**src/rtl/fetch_unit_pkg.sv**
```systemverilog
// Shared fetch-stage constants and the buffered-instruction record.
// Macros are guarded so any later file can rely on them without redefinition.
`ifndef FETCH_CONSTANTS_VH
`define FETCH_CONSTANTS_VH
`define WORD 64
`define INSTR_LEN 32
`define PC_INCR 4
`define FETCH_BUF_DEPTH 2
`endif

package fetch_unit_pkg;
  typedef struct packed {
    logic [`INSTR_LEN-1:0] instr;
    logic [`WORD-1:0]      pc;
  } fetch_entry_t;

  localparam logic [`WORD-1:0] PC_INCR = `WORD'(`PC_INCR);
endpackage

```
**src/rtl/fetch_unit_if.sv**
```systemverilog
// Fetch-stage bus: instruction-memory port, redirect input and decode handshake.
interface fetch_unit_if;
  logic                  imem_req;
  logic [`WORD-1:0]      imem_addr;
  logic [`INSTR_LEN-1:0] imem_rdata;
  logic                  redirect;
  logic [`WORD-1:0]      redirect_pc;
  logic                  instr_valid;
  logic                  instr_ready;
  logic [`INSTR_LEN-1:0] instruction;
  logic [`WORD-1:0]      instr_pc;

  modport master (
    output imem_req, imem_addr, instr_valid, instruction, instr_pc,
    input  imem_rdata, redirect, redirect_pc, instr_ready
  );
  modport slave (
    input  imem_req, imem_addr, instr_valid, instruction, instr_pc,
    output imem_rdata, redirect, redirect_pc, instr_ready
  );
endinterface

```
**src/rtl/fetch_unit_buffer.sv**
```systemverilog
// Two-entry in-order queue of fetched {instr, pc}; flush empties it without
// touching the stored words.
module fetch_buffer
  import fetch_unit_pkg::*;
(
  input  logic         clk,
  input  logic         rst,
  input  logic         push,
  input  logic         pop,
  input  logic         flush,
  input  fetch_entry_t push_data,
  output fetch_entry_t head,
  output logic [1:0]   count
);
  fetch_entry_t [1:0] mem_q, mem_d;
  logic               rd_ptr_q, rd_ptr_d;
  logic               wr_ptr_q, wr_ptr_d;
  logic [1:0]         count_q, count_d;

  always_comb begin
    mem_d    = mem_q;
    rd_ptr_d = rd_ptr_q;
    wr_ptr_d = wr_ptr_q;
    count_d  = count_q;
    if (flush) begin
      rd_ptr_d = 1'b0;
      wr_ptr_d = 1'b0;
      count_d  = 2'd0;
    end else begin
      if (push) begin
        mem_d[wr_ptr_q] = push_data;
        wr_ptr_d        = ~wr_ptr_q;
      end
      if (pop) rd_ptr_d = ~rd_ptr_q;
      count_d = count_q + {1'b0, push} - {1'b0, pop};
    end
  end

  always_ff @(posedge clk) begin
    if (rst) begin
      mem_q    <= '0;
      rd_ptr_q <= 1'b0;
      wr_ptr_q <= 1'b0;
      count_q  <= 2'd0;
    end else begin
      mem_q    <= mem_d;
      rd_ptr_q <= rd_ptr_d;
      wr_ptr_q <= wr_ptr_d;
      count_q  <= count_d;
    end
  end

  assign head  = mem_q[rd_ptr_q];
  assign count = count_q;

`ifndef SYNTHESIS
  // Slot reservation at request time makes these unreachable.
  always @(posedge clk) begin
    if (!rst && !flush) begin
      assert (!(push && !pop && count_q == 2'd2)) else $error("fetch_buffer overflow");
      assert (!(pop && count_q == 2'd0)) else $error("fetch_buffer underflow");
    end
  end
`endif
endmodule

```
**src/rtl/fetch_unit.sv**
```systemverilog
// Fetch stage: owns the PC, issues 1-cycle-latency imem reads, tracks the
// in-flight request and hands buffered words to decode.
module fetch_unit
  import fetch_unit_pkg::*;
#(
  parameter logic [`WORD-1:0] RESET_PC  = '0,
  parameter int unsigned      BUF_DEPTH = `FETCH_BUF_DEPTH
) (
  input logic          clk,
  input logic          reset,
  fetch_unit_if.master fif
);
  logic [`WORD-1:0] pc_q, pc_d;
  logic [`WORD-1:0] req_pc_q, req_pc_d;
  logic             inflight_q, inflight_d;
  logic             kill_q, kill_d;

  logic             valid, pop, push, req;
  logic [2:0]       occupancy;
  logic [1:0]       buf_count;
  fetch_entry_t     head, push_data;

  always_comb begin
    valid     = (buf_count != 2'd0) & ~fif.redirect & ~reset;
    pop       = valid & fif.instr_ready;
    // Count the in-flight word as already occupying a slot.
    occupancy = {1'b0, buf_count} + {2'b0, inflight_q} - {2'b0, pop};
    req       = ~reset & ~fif.redirect & (32'(occupancy) < BUF_DEPTH);
    push      = inflight_q & ~kill_q;
    push_data = '{instr: fif.imem_rdata, pc: req_pc_q};
  end

  always_comb begin
    pc_d       = pc_q;
    req_pc_d   = req_pc_q;
    inflight_d = req;
    kill_d     = fif.redirect & inflight_q;
    if (req) begin
      req_pc_d = pc_q;
      pc_d     = pc_q + PC_INCR;
    end
    if (fif.redirect) pc_d = {fif.redirect_pc[`WORD-1:2], 2'b00};
  end

  always_ff @(posedge clk) begin
    if (reset) begin
      pc_q       <= RESET_PC;
      req_pc_q   <= '0;
      inflight_q <= 1'b0;
      kill_q     <= 1'b0;
    end else begin
      pc_q       <= pc_d;
      req_pc_q   <= req_pc_d;
      inflight_q <= inflight_d;
      kill_q     <= kill_d;
    end
  end

  fetch_buffer u_buf (
    .clk       (clk),
    .rst       (reset),
    .push      (push),
    .pop       (pop),
    .flush     (fif.redirect),
    .push_data (push_data),
    .head      (head),
    .count     (buf_count)
  );

  assign fif.imem_req    = req;
  assign fif.imem_addr   = pc_q;
  assign fif.instr_valid = valid;
  assign fif.instruction = reset ? '0 : head.instr;
  assign fif.instr_pc    = reset ? '0 : head.pc;
endmodule

```
**src/flat_wrapper.sv**
```systemverilog
// flat-port wrapper written by rule: the top's interface ports become plain ports
module fetch_unit_flat import fetch_unit_pkg::*;
#(
  parameter logic [`WORD-1:0] RESET_PC  = '0,
  parameter int unsigned      BUF_DEPTH = `FETCH_BUF_DEPTH
)
  (clk, reset, fif_imem_req, fif_imem_addr, fif_instr_valid, fif_instruction, fif_instr_pc, fif_imem_rdata, fif_redirect, fif_redirect_pc, fif_instr_ready);
  fetch_unit_if fif_i ();
  input logic clk;
  input logic reset;
  output wire logic [$bits(fif_i.imem_req)-1:0] fif_imem_req;
  output wire logic [$bits(fif_i.imem_addr)-1:0] fif_imem_addr;
  output wire logic [$bits(fif_i.instr_valid)-1:0] fif_instr_valid;
  output wire logic [$bits(fif_i.instruction)-1:0] fif_instruction;
  output wire logic [$bits(fif_i.instr_pc)-1:0] fif_instr_pc;
  input wire logic [$bits(fif_i.imem_rdata)-1:0] fif_imem_rdata;
  input wire logic [$bits(fif_i.redirect)-1:0] fif_redirect;
  input wire logic [$bits(fif_i.redirect_pc)-1:0] fif_redirect_pc;
  input wire logic [$bits(fif_i.instr_ready)-1:0] fif_instr_ready;
  assign fif_imem_req = fif_i.imem_req;
  assign fif_imem_addr = fif_i.imem_addr;
  assign fif_instr_valid = fif_i.instr_valid;
  assign fif_instruction = fif_i.instruction;
  assign fif_instr_pc = fif_i.instr_pc;
  assign fif_i.imem_rdata = fif_imem_rdata;
  assign fif_i.redirect = fif_redirect;
  assign fif_i.redirect_pc = fif_redirect_pc;
  assign fif_i.instr_ready = fif_instr_ready;
  fetch_unit #(.RESET_PC(RESET_PC), .BUF_DEPTH(BUF_DEPTH)) u_core (.clk(clk), .reset(reset), .fif(fif_i));
endmodule
```
**config.mk**
```make
export PLATFORM = ihp-sg13g2
export DESIGN_NAME = fetch_unit_flat
export DESIGN_NICKNAME = d
export VERILOG_FILES = /design/src/rtl/fetch_unit_pkg.sv /design/src/rtl/fetch_unit_if.sv /design/src/rtl/fetch_unit_buffer.sv /design/src/rtl/fetch_unit.sv /design/src/flat_wrapper.sv
export SDC_FILE = /design/constraint.sdc
export NUM_CORES = 1
export LEC_CHECK = 0
export ABC_CLOCK_PERIOD_IN_PS = 3300
export BUFFER_PORTS_ARGS = -buffer_cell sg13g2_buf_2
export CAP_MARGIN = 20
export CORE_MARGIN = 22
export CORE_UTILIZATION = 25
export DETAILED_ROUTE_END_ITERATION = 7
export GPL_TIMING_DRIVEN = 0
export MAX_ROUTING_LAYER = Metal4
export SETUP_SLACK_MARGIN = 0.5
export SLEW_MARGIN = 20
export SYNTH_ARGS = -nofsm -noshare
export SYNTH_HDL_FRONTEND = slang
export SYNTH_HIERARCHICAL = 1
export SYNTH_SLANG_ARGS = --single-unit
```
**constraint.sdc**
```tcl
create_clock -name clk -period 3.3 [get_ports clk]
set_input_delay 0.33 -clock clk [delete_from_list [all_inputs] [get_ports clk]]
set_output_delay 0.33 -clock clk [all_outputs]
set_load 0.02 [all_outputs]
```
Yosys cells after proc, flatten, opt, wreduce, memory -nomap -nowiden
Cells that the tools add are included.
{"block": "word_totals", "register_bits": 326, "wordCells": 47, "output_inout_bits": 162}
{"block": "op_classes", "muxes": 9, "order_cmp": 4, "n_reduce_logical": 5, "bitwise_logic": 12, "addsub": 5}
{"op": "96-bit 2-to-1 mux", "n": 3}
{"op": "192-bit bitwise mux", "n": 1}
{"op": "64-bit 2-to-1 mux", "n": 3}
{"op": "96-bit demux with 1-bit select", "n": 1}
{"op": "64-bit by 3-bit adder with 64-bit output, second input constant", "n": 1}
{"op": "32-bit 2-to-1 mux", "n": 1}
{"op": "1-bit AND", "n": 7}
{"op": "1-bit NOT", "n": 5}
{"op": "1-bit by 2-bit < comparator with 1-bit output, second input constant", "n": 2}
{"op": "2-bit nonzero test", "n": 2}
{"op": "2-bit by 1-bit adder with 3-bit output", "n": 1}
{"op": "3-bit by 2-bit < comparator with 1-bit output, second input constant", "n": 1}
{"op": "3-bit by 1-bit subtractor with 3-bit output", "n": 1}
{"op": "2-bit by 1-bit adder with 2-bit output", "n": 1}
{"op": "2-bit AND reduction", "n": 1}
{"op": "2-bit OR reduction", "n": 1}
{"op": "2-bit by 1-bit subtractor with 2-bit output", "n": 1}
{"op": "1-bit >= comparator, second input constant", "n": 1}
{"op": "1-bit logical AND", "n": 1}

Longest topological paths before layout
Gate-level depths: netlist (run 1).
{"block": "logic_depth", "ltp_word": 9, "ltp_mapped": 10, "ltp_nobuf": 7}

Hierarchy
Netlist (run 1), hierarchy kept.
{"module": "fetch_buffer", "area_per_inst_um2": 19216.3, "cells_each": 999, "instances": 1}
{"module": "fetch_unit", "area_per_inst_um2": 13926.7, "cells_each": 957, "instances": 1}

Worst setup path before layout (run 1)
No wires, ideal clock.
{"block": "synth_path", "path_kind": "reg2reg", "startpoint": "reg u_core.pc_q[8] (netlist: u_core/fif.imem_addr[8])", "endpoint": "reg u_core.pc_q[47] (netlist: u_core/fif.imem_addr[47])", "path_stages_with_launch": 9, "period_less_slack_ps": 1609, "path_buffers": 2, "setup_time_ps": 129, "path_slack_ps": 1691, "arrival_time_ps": 1480, "cell_sequence": "dfrbpq_1 buf_8 nand4_1 nor4_2 nand4_1 buf_4 nor4_1 mux2_1 nor3_1"}
{"block": "synth_via", "elab_chain_cells": 3}
{"item": "from (decl)", "line": "fetch_unit.sv:13", "rtl": "logic [`WORD-1:0] pc_q, pc_d;"}
{"item": "from (signal assigned)", "line": "fetch_unit.sv:52", "rtl": "pc_q <= pc_d;"}
{"item": "64-bit by 3-bit adder with 64-bit output", "line": "fetch_unit.sv:40", "rtl": "pc_d = pc_q + PC_INCR;"}
{"item": "64-bit 2-to-1 mux", "line": "fetch_unit.sv:38", "rtl": "if (req) begin"}
{"item": "64-bit 2-to-1 mux", "line": "fetch_unit.sv:42", "rtl": "if (fif.redirect) pc_d = {fif.redirect_pc[`WORD-1:2], 2'b00};"}
Every way passes these cells. The select of a mux whose other input is x is not followed.
A chain may end at the register's enable or synchronous reset.

Worst setup path in the final report (run 1)
{"block": "layout_path", "startpoint": "in reset", "endpoint": "out fif_instruction[1]"}
{"block": "layout_via", "elab_chain_cells": 1}
{"item": "from (decl)", "line": "flat_wrapper.sv:10", "rtl": "input logic reset;"}
{"item": "32-bit 2-to-1 mux", "line": "fetch_unit.sv:73", "rtl": "assign fif.instruction = reset ? '0 : head.instr;"}
{"item": "to (decl)", "line": "flat_wrapper.sv:14", "rtl": "output wire logic [$bits(fif_i.instruction)-1:0] fif_instruction;"}
Every way passes these cells.

==> flow_summary.ini, run 1 <==
[outcome]
status = complete, no violations

[sta]
max_freq_ghz = 0.385
tightestPinTransition_ns = 0.793
slew_headroom_pct = 68.4
final.setup_skew_ns = 0.00821
pins_over_their_fanout_limit = 0
final_min_period_over_clock_period_pct = 78.8
final_hold_viol_count = 0
final_period_minus_worst_setup_slack_ns = 2.60
finalSetupViolations = 0
setup_total_negative_slack_ns = 0
unrepaired_setup_endpoints_after_global_routing = false
drv_slew = 0

[routing]
via_count = 16400
route.final.wire_length_um = 103000
detail-route-antenna-nets = 0
post-route-drc-count = 0
viasPerCell = 5.95
dr.first_iter.drc_count = 1032
drtPass1Iterations = 5
post_drt_wl_per_cell_um = 37.4
dr_wl_metal4_um = 4970
dr_wl_metal3_um = 47900
wl_metal2_um = 50200

[yosys]
summed_instance_area_of_the_synthesized_netlist_um2 = 33100
synthMuxAreaShare_pct = 5.91
synth_seq_area_share_pct = 47.6
synth.avg_cell_area_um2 = 16.9
synth_comb_area_leader = simple AND/OR/NAND/NOR gates
ys_seq_elements = 322
synth.distinct_cells = 40
synth_compound_gate_area_share_pct = 14.2
yosysWarningCount = 5
synth_simple_gate_area_share_pct = 21.2
xor_and_xnor_area_share_after_synthesis_pct = 1.36
syn_inst = 1956

[critical_path]
worst_path_max_stage_delay_ns = 0.36
timing.critical_path.from_type = input port
slowest_cp_cell = sg13g2_buf_1
critPathMaxFanout = 8
crit_type = in2out
path_buf_inv = 8
r2r_setup_slack_ns = 1.15
data_arrival_time_of_the_critical_path_ns = 2.27
critPathMostFrequentCell = sg13g2_buf_1
timing.critical_path.cells = buf_1 > buf_1 > buf_1 > buf_1 > buf_1 > buf_1 > buf_1 > nor2b_1 > buf_2
end_kind = primary output
worst_ep_required_time_ns = 2.97
critical-path-top-delay-family = buffers and inverters

[global_routing]
initial_antenna_violation_count = 0
grt_first_pass_wirelength_um = 143000
grt_start_max_net_pins = 9
first_global_vias = 17000
grt_usage_pct = 10.9
overflow = 0

[placed_design]
placement.cell_area_um2 = 39000
dp_hpwl_um = 85400
gp_congestion = 0.663
io_buffer_count = 256

[clock_network]
cts_post_setup_buffers_inserted = 0
cts_sinks = 322
clkTransAtPathRegs_ns = 0.03
clk-insertion-delay-late_ns = 0.28
cts_repair_resize_count = 0
ctsLongestPathBuffers = 3
cts.hold.buffers_added = 0
cts_tree = done
numCtsBuffers = 50
cts_root_buffer = sg13g2_buf_16
ctsHtreeMaxLevel = 3

[floorplan]
starting_density_of_the_core_pct = 25.1
tapcell.inserted = 0
boundaryPins = 262
core-area_um2 = 132000
floorplan.die.width_um = 408
die_h_um = 408
num_rows = 96
die_outline_area_um2 = 167000

[finish]
finish.net_count = 2853
fin_area_um2 = 41600
final_cell_mix = 322 x sg13g2_dfrbpq_1, 322 x sg13g2_tiehi, 305 x sg13g2_buf_2
sequential_standard_cell_area_um2 = 15800
syn_to_final_growth_pct = 25.7
multi_input_comb_area_um2 = 14100
ratio_of_cells_with_drive_above_1_in_the_final_layout_pct = 19.0
nFillCells = 8748
diodes = 0

[power]
power.leakage_uw = 5.86
worst_ir_drop_vdd_mv = 5.96
power.density_cell_area_nw_per_um2 = 245

[run]
maxCapViolCount = 0

[worst_hold_path]
hold_path_class = in2reg
## state kept, by name (all words and copies together), names as in the netlist
signal                 count
u_core/u_buf/wr_ptr_q      1
u_core/u_buf/rd_ptr_q      1
u_core/u_buf/mem_q       192
u_core/kill_q              1
u_core/inflight_q          1
u_core/u_buf/count         2
u_core/req_pc_q           62
u_core/fif.imem_addr      62
## final timing paths
check,start,to,cells past startpoint
hold / removal,fif_redirect_pc[6],u_core/fif.imem_addr[6],3
setup reg to reg,u_core/inflight_q,u_core/u_buf/mem_q[120],10
setup / recovery,reset,fif_instruction[1],9
hold reg to reg,u_core/u_buf/mem_q[191],u_core/u_buf/mem_q[191],2
## cell usage after synthesis
cell type | instances | share of area, %
sg13g2_and3_1 | 4 | 0.15
sg13g2_inv_4 | 1 | 0.033
sg13g2_nor2_2 | 2 | 0.066
sg13g2_nor2b_2 | 1 | 0.038
sg13g2_buf_8 | 22 | 1.6
sg13g2_inv_1 | 25 | 0.41
sg13g2_tielo | 1 | 0.022
sg13g2_buf_4 | 17 | 0.74
sg13g2_inv_2 | 1 | 0.022
sg13g2_nor2b_1 | 111 | 3.0
sg13g2_xor2_1 | 3 | 0.13
sg13g2_nand2b_1 | 6 | 0.16
sg13g2_nand2_2 | 2 | 0.066
sg13g2_tiehi | 2 | 0.044
sg13g2_nand2_1 | 276 | 6.0
sg13g2_nor4_1 | 15 | 0.49
sg13g2_nor4_2 | 18 | 1.2
sg13g2_o21ai_1 | 125 | 3.4
sg13g2_nand3b_1 | 2 | 0.077
sg13g2_nor3_2 | 1 | 0.049
sg13g2_a22oi_1 | 17 | 0.56
sg13g2_a221oi_1 | 9 | 0.39
sg13g2_or2_1 | 12 | 0.33
sg13g2_nand3_1 | 221 | 6.0
sg13g2_nor3_1 | 29 | 0.79
sg13g2_nand2b_2 | 1 | 0.044
sg13g2_nand4_1 | 30 | 0.99
sg13g2_a21oi_1 | 233 | 6.4
sg13g2_buf_1 | 97 | 2.1
sg13g2_or3_1 | 8 | 0.31
sg13g2_nor2_1 | 34 | 0.74
sg13g2_and2_1 | 12 | 0.33
sg13g2_buf_2 | 49 | 1.3
sg13g2_and4_1 | 6 | 0.26
sg13g2_a21oi_2 | 69 | 3.0
sg13g2_dfrbpq_1 | 322 | 48
sg13g2_xnor2_1 | 28 | 1.2
sg13g2_buf_16 | 25 | 3.4
sg13g2_a21o_1 | 11 | 0.42
sg13g2_mux2_1 | 108 | 5.9
## worst reg2reg max path: cells and delay by family, from the launching register on
| kind | cells | stage delay [ns] |
|---|---|---|
| AOI/OAI and AO/OA | 1 | 0.08 |
| buffers and inverters | 6 | 1.30 |
| DFF | 1 | 0.22 |
| and+or+nand+nor | 3 | 0.42 |
## cell type report
type	count	area share, %
Sequential cell	322	37.9
Multi-Input combinational cell	1394	34.0
Inverter	27	0.370
Clock buffer	58	6.32
Buffer	210	7.32
Tie cell	328	5.72
Timing Repair Buffer	420	8.43
## per-stage QoR
| step | total power (uW) | utilization [%] | setup slack (ns) | hold WS [ns] | instances |
|---|---|---|---|---|---|
| after detailed placement | 6410 | 29.6 | 0.694 | 0.291 | 2701 |
| final | 10200 | 31.5 | 0.701 | 0.223 | 2759 |
| after global placement | 6330 | 28.6 | 0.902 | 0.286 | 2537 |
| after global routing | 10500 | 31.5 | 0.548 | 0.172 | 2759 |
| after CTS | 10200 | 31.5 | 0.695 | 0.175 | 2759 |
| after floorplan | 6030 | - | 1.69 | 0.278 | 2281 |
## metal layers
layer / vias to the layer above / part of all wire [%] / GRT usage, %
Metal5: - / 0 / -
Metal4: 0 / 4.8 / 0.572
Metal3: 488 / 46 / 13.1
Metal2: 7606 / 49 / 18.3
Metal1: 8326 / - / -
## power by group
group	switching, uW	internal [uW]	total [uW]
registers	71.1	5430	5500
clock network	1260	2550	3820
logic	531	344	875
## cell families after synthesis
logic type / count (synthesis)
flip-flops: 322
AND/OR/NAND/NOR: 791
XOR/XNOR: 31
AO/OA/AOI/OAI: 464
buffers and inverters: 237
multiplexers: 108
other: 3
Power figures use the tool's default switching activity.
==> run 2, diff against run 1 <==
ABC_AREA = 1   (was default)
ABC_CLOCK_PERIOD_IN_PS = 2200   (was 3300)
clock period = 2.2 ns   (was 3.3 ns; I/O delays follow)
==> run 2 against run 1 <==
Net effect:
- the flow now finishes with violations (negative setup slack)
- final cell count up 3.5%
- power up 50%
- wire length down 6.4%
- clock skew down 0.0024 ns
- critical path depth up 19
- count of clock-buffer cells in the layout unchanged
- hold slack worse by 0.070 ns
- combinational power up 33%
- clock power up 50%
- critical endpoint is now u_core/fif.imem_addr[14]
- largest cell class unchanged
- largest power group unchanged
==> flow_summary.ini, run 2 <==
[critical_path]
worst_path_max_stage_delay_ns = 0.21
data_arrival_time_of_the_critical_path_ns = 2.62
critPathMaxFanout = 3
worst_ep_required_time_ns = 2.35
timing.critical_path.from_type = flop
critPathMostFrequentCell = sg13g2_buf_1
crit_type = reg2reg
end_kind = flop
slowest_cp_cell = sg13g2_dfrbpq_2

[routing]
dr.first_iter.drc_count = 994
route.final.wire_length_um = 96500
via_count = 16100
post-route-drc-count = 0
drtPass1Iterations = 5
detail-route-antenna-nets = 0
post_drt_wl_per_cell_um = 33.8
viasPerCell = 5.63

[sta]
final_hold_viol_count = 0
drv_slew = 0
unrepaired_setup_endpoints_after_global_routing = true
max_freq_ghz = 0.405
slew_headroom_pct = 84.8
final_period_minus_worst_setup_slack_ns = 2.47
final.setup_skew_ns = 0.00583
layout_setup_ws_ns = -0.270
final_min_period_over_clock_period_pct = 112
tightestPinTransition_ns = 0.381
finalSetupViolations = 35
pins_over_their_fanout_limit = 0

[placed_design]
dp_hpwl_um = 77700
placement.cell_area_um2 = 35200
io_buffer_count = 257
gp_congestion = 0.666
post-place-ws_ns = -0.722

[global_routing]
grt_first_pass_wirelength_um = 133000
grt_usage_pct = 11.3
first_global_vias = 16100
initial_antenna_violation_count = 0
grt_start_max_net_pins = 11
overflow = 0

[floorplan]
die_outline_area_um2 = 150000
die_h_um = 387
num_rows = 90
tapcell.inserted = 0
boundaryPins = 262
core-area_um2 = 117000
floorplan.die.width_um = 387
starting_density_of_the_core_pct = 25.3

[yosys]
xor_and_xnor_area_share_after_synthesis_pct = 0.887
synth_most_common_cell = sg13g2_o21ai_1
yosys-top-cells-area = sg13g2_dfrbpq_1 54%, sg13g2_o21ai_1 11%, sg13g2_a21oi_1 9.9%
synthMuxAreaShare_pct = 0
synth_comb_area_leader = compound AO/OA/AOI/OAI gates
summed_instance_area_of_the_synthesized_netlist_um2 = 29500
ys_seq_elements = 322
synth_top_flop_cell = sg13g2_dfrbpq_1
synth_compound_gate_area_share_pct = 23.6
synth.distinct_cells = 33
synth_seq_area_share_pct = 53.6
synth_simple_gate_area_share_pct = 11.6
yosysWarningCount = 5
post-synth-top-area-fraction_pct = 53.6
syn_inst = 1951
ys_top_cells_by_count = 367 x sg13g2_o21ai_1, 322 x sg13g2_dfrbpq_1, 320 x sg13g2_a21oi_1
synthDominantAreaCellType = sg13g2_dfrbpq_1
synth.avg_cell_area_um2 = 15.1

[worst_hold_path]
hold_path_class = in2reg

[clock_network]
cts_sinks = 322
ctsHtreeMaxLevel = 3
numCtsBuffers = 50
clkTransAtPathRegs_ns = 0.03
cts_tree = done
ctsLongestPathBuffers = 3
cts_root_buffer = sg13g2_buf_16
clk-insertion-delay-late_ns = 0.28

[finish]
nFillCells = 7634
layout_commonest_cell = sg13g2_o21ai_1
fin_area_um2 = 40500
finish.net_count = 2950
ratio_of_cells_with_drive_above_1_in_the_final_layout_pct = 21.9
multi_input_comb_area_um2 = 11000
registers.top_by_ff_count = u_core/u_buf/mem_q
syn_to_final_growth_pct = 37.5
diodes = 0
largest_register_ffs = 192
final_cell_mix = 367 x sg13g2_o21ai_1, 322 x sg13g2_tiehi, 318 x sg13g2_buf_2
sequential_standard_cell_area_um2 = 15800

[outcome]
violations = negative setup slack
status = finished with violations

[power]
power.density_cell_area_nw_per_um2 = 377
power.leakage_uw = 4.98
worst_ir_drop_vdd_mv = 8.15

[run]
maxCapViolCount = 0
==> run 2: cell types whose count changed after synthesis, moves of 16 or more <==
| cell | delta |
|---|---|
| sg13g2_a22oi_1 | +41 |
| sg13g2_buf_8 | -17 |
| sg13g2_inv_1 | +272 |
| sg13g2_nand3_1 | -191 |
| sg13g2_buf_16 | -25 |
| sg13g2_buf_1 | -16 |
| sg13g2_nor4_2 | -18 |
| sg13g2_nand4_1 | -21 |
| sg13g2_a21oi_1 | +87 |
| sg13g2_nand2_1 | -102 |
| sg13g2_o21ai_1 | +242 |
| sg13g2_a21oi_2 | -68 |
| sg13g2_mux2_1 | -108 |
==> run 2: final timing paths <==
path / depth (start not counted) / to / from / slack [ns]
hold reg to reg: 2 / u_core/u_buf/mem_q[152] / u_core/u_buf/mem_q[152] / 0.29
setup reg to reg: 28 / u_core/fif.imem_addr[14] / u_core/fif.imem_addr[2] / -0.27
setup / recovery: 28 / u_core/fif.imem_addr[14] / u_core/fif.imem_addr[2] / -0.27
hold / removal: 3 / u_core/u_buf/mem_q[84] / fif_imem_rdata[20] / 0.15
==> run 2: worst max-delay path: cells and delay by family, from the launching register on <==
kind                   cells  cell delay, ns
AO/OA/AOI/OAI              1            0.08
flip-flops                 1            0.21
buffers and inverters     20            1.43
AND/OR/NAND/NOR            7            0.63
==> run 2: where the power goes <==
group / total [uW] / switching (uW) / internal, uW
registers: 8380 / 133 / 8240
clock network: 5740 / 1910 / 3830
logic: 1160 / 713 / 443
==> run 2: cells by family (layout without fill, tap and decap cells) <==
logic type | Yosys count | count (layout)
AOI/OAI and AO/OA | 751 | 751
xor gates and xnor gates | 18 | 18
and+or+nand+nor | 409 | 409
other | 3 | 328
DFF | 322 | 322
buffers and inverters | 448 | 1028
==> run 2: what timing repair did <==
item | CTS | global route
setup buffers | 88 | 37
pin swaps | 33 | 38
hold buffers | 0 | 0
resized for setup | 172 | 164
hold endpoints to repair | 0 | 0
endpoints found under the setup margin | 218 | 308
==> run 2: cell type report <==
class                      instances  share of cell area, %
multi-input combinational       1178                   27.2
buffer                           149                   4.34
timing repair buffer             522                   13.0
tie                              328                   5.88
sequential                       322                   39.0
clock buffer                      58                   6.49
inverter                         299                   4.14
==> run 2: stage by stage <==
| stage | cells | hold slack, ns | utilization, % | TNS [ns] | power [uW] |
|---|---|---|---|---|---|
| 2_1_floorplan | 2276 | 0.263 | - | -0.00294 | 8970 |
| 3_3_place_gp | 2533 | 0.277 | 29.3 | -16.21 | 9390 |
| 3_5_place_dp | 2672 | 0.278 | 30.2 | -38.71 | 9470 |
| 4_1_cts | 2818 | 0.102 | 33.7 | -1.66 | 15200 |
| 5_1_grt | 2856 | 0.102 | 34.7 | -13.60 | 15700 |
| 6_report | 2856 | 0.152 | 34.7 | -5.85 | 15300 |
==> run 2: per-layer routing <==
layer	routed length [um]	share of wire, %	track usage [%]
Metal3	44800	46	13.7
Metal2	47300	49	18.9
Metal4	4380	4.5	0.527
Metal5	0	0	-
==> run 3, diff against run 2 <==
CELL_PAD_IN_SITES_DETAIL_PLACEMENT = 1   (was default)
CELL_PAD_IN_SITES_GLOBAL_PLACEMENT = 1   (was default)
PLACE_DENSITY_LB_ADDON = 0.1   (was default)
==> run 3 against run 2 <==
Net effect:
- the flow still finishes with violations (negative setup slack)
- global-route usage increased by 0.73 points
- combinational power grew 9%
- final cell count is 0.49% lower
- critical path type unchanged
==> flow_summary.ini, run 3 (synthesized netlist as in run 2, its figures left out) <==
[sta]
pins_over_their_fanout_limit = 0
finalSetupViolations = 32
max_freq_ghz = 0.403
slew_headroom_pct = 85.9
drv_slew = 0
hold_slack_ns = 0.137
final_min_period_over_clock_period_pct = 113
tightestPinTransition_ns = 0.354
layout_setup_ws_ns = -0.281
setup_total_negative_slack_ns = -4.68
unrepaired_setup_endpoints_after_global_routing = true
final_hold_viol_count = 0
final_period_minus_worst_setup_slack_ns = 2.48
final.setup_skew_ns = 0.00843

[finish]
sequential_standard_cell_area_um2 = 15800
finish.net_count = 2936
fin_area_um2 = 41600
registers.top_by_ff_count = u_core/u_buf/mem_q
nFillCells = 8356
multi_input_comb_area_um2 = 11100
syn_to_final_growth_pct = 41.2
diodes = 0
ratio_of_cells_with_drive_above_1_in_the_final_layout_pct = 22.5
layout_commonest_cell = sg13g2_o21ai_1
largest_register_ffs = 192
final_cell_mix = 367 x sg13g2_o21ai_1, 322 x sg13g2_tiehi, 316 x sg13g2_dfrbpq_1
final_core_utilization_pct = 35.7

[critical_path]
worst_ep_required_time_ns = 2.36
end_kind = flop
data_arrival_time_of_the_critical_path_ns = 2.64
crit_type = reg2reg
slowest_cp_cell = sg13g2_dfrbpq_2
critPathMaxFanout = 3
timing.critical_path.from_type = flop
worst_path_max_stage_delay_ns = 0.20
critPathMostFrequentCell = sg13g2_buf_1

[worst_hold_path]
hold_path_class = in2reg

[floorplan]
num_rows = 90
floorplan.die.width_um = 387
die_outline_area_um2 = 150000
tapcell.inserted = 0
core-area_um2 = 117000
starting_density_of_the_core_pct = 25.3
die_h_um = 387
boundaryPins = 262

[outcome]
status = finished with violations
violations = negative setup slack

[routing]
detail-route-antenna-nets = 0
post_drt_wl_per_cell_um = 36.1
post-route-drc-count = 0
via_count = 15600
dr_wl_metal3_um = 46200
route.final.wire_length_um = 103000
viasPerCell = 5.49
dr_wl_metal4_um = 1680
dr.first_iter.drc_count = 707
wl_metal2_um = 54700
drtPass1Iterations = 4

[power]
worst_ir_drop_vdd_mv = 5.39
power.density_cell_area_nw_per_um2 = 372
power.leakage_uw = 4.72

[global_routing]
grt_start_max_net_pins = 11
grt_first_pass_wirelength_um = 142000
initial_antenna_violation_count = 0
overflow = 0
first_global_vias = 16900
grt_usage_pct = 12.0

[run]
maxCapViolCount = 0

[placed_design]
gp_congestion = 0.645
io_buffer_count = 257
dp_hpwl_um = 81400
placement.cell_area_um2 = 35200
post-place-ws_ns = -1.16

[clock_network]
clkTransAtPathRegs_ns = 0.03
numCtsBuffers = 50
cts_tree = done
ctsHtreeMaxLevel = 3
clk-insertion-delay-late_ns = 0.29
cts.hold.buffers_added = 0
ctsLongestPathBuffers = 3
cts_root_buffer = sg13g2_buf_16
cts_sinks = 322
run 3: changes by cell type in the layout (fill, tap and decap cells not counted), sizes merged:
cell | before | now
buf | 729 | 715
run 3: what timing repair did:
item / CTS / global route
setup buffers: 64 / 47
endpoints found under the hold margin: 0 / 0
gates resized for setup: 244 / 183
pin swaps: 40 / 62
endpoints found under the setup margin: 243 / 237
run 3: metrics by stage:
stage          power [uW]  instances
4_1_cts             15400       2794
6_report            15500       2842
5_1_grt             15900       2842
2_1_floorplan        8970       2276
3_5_place_dp         9510       2672
3_3_place_gp         9430       2533
run 3: cell type report:
class | instances | share of cell area, %
flip-flops and latches | 322 | 38.0
tie cells | 328 | 5.73
plain buffers | 149 | 5.34
multi-input cells | 1178 | 26.6
clock buffers | 58 | 6.33
repair buffers | 508 | 14.0
inverters | 299 | 4.11
run 3: path summary, 6_finish.rpt:
check	slack, ns	startpoint	end	cells past startpoint
hold / removal	0.14	fif_redirect_pc[20]	u_core/fif.imem_addr[20]	3
setup reg to reg	-0.28	u_core/fif.imem_addr[2]	u_core/fif.imem_addr[15]	28
hold reg to reg	0.28	u_core/u_buf/mem_q[188]	u_core/u_buf/mem_q[188]	2
setup / recovery	-0.28	u_core/fif.imem_addr[2]	u_core/fif.imem_addr[15]	28
run 3: routing by layer:
metal | GRT usage (%) | share of wire [%]
Metal2 | 20.9 | 53
Metal3 | 14.2 | 45
Metal4 | 0.251 | 1.6
Metal5 | - | 0
run 3: report_power, final:
group	internal [uW]	total, uW	switching, uW
sequential	8240	8380	135
combinational	525	1270	745
clock	3830	5810	1980
total	12600	15500	2860
run 3: critical path: cells and delay by family (launching register included):
kind	cells	cell delay (ns)
xor gates and xnor gates	1	0.10
buffers and inverters	19	1.35
DFF	1	0.20
and+or+nand+nor	7	0.60
AOI/OAI and AO/OA	1	0.08
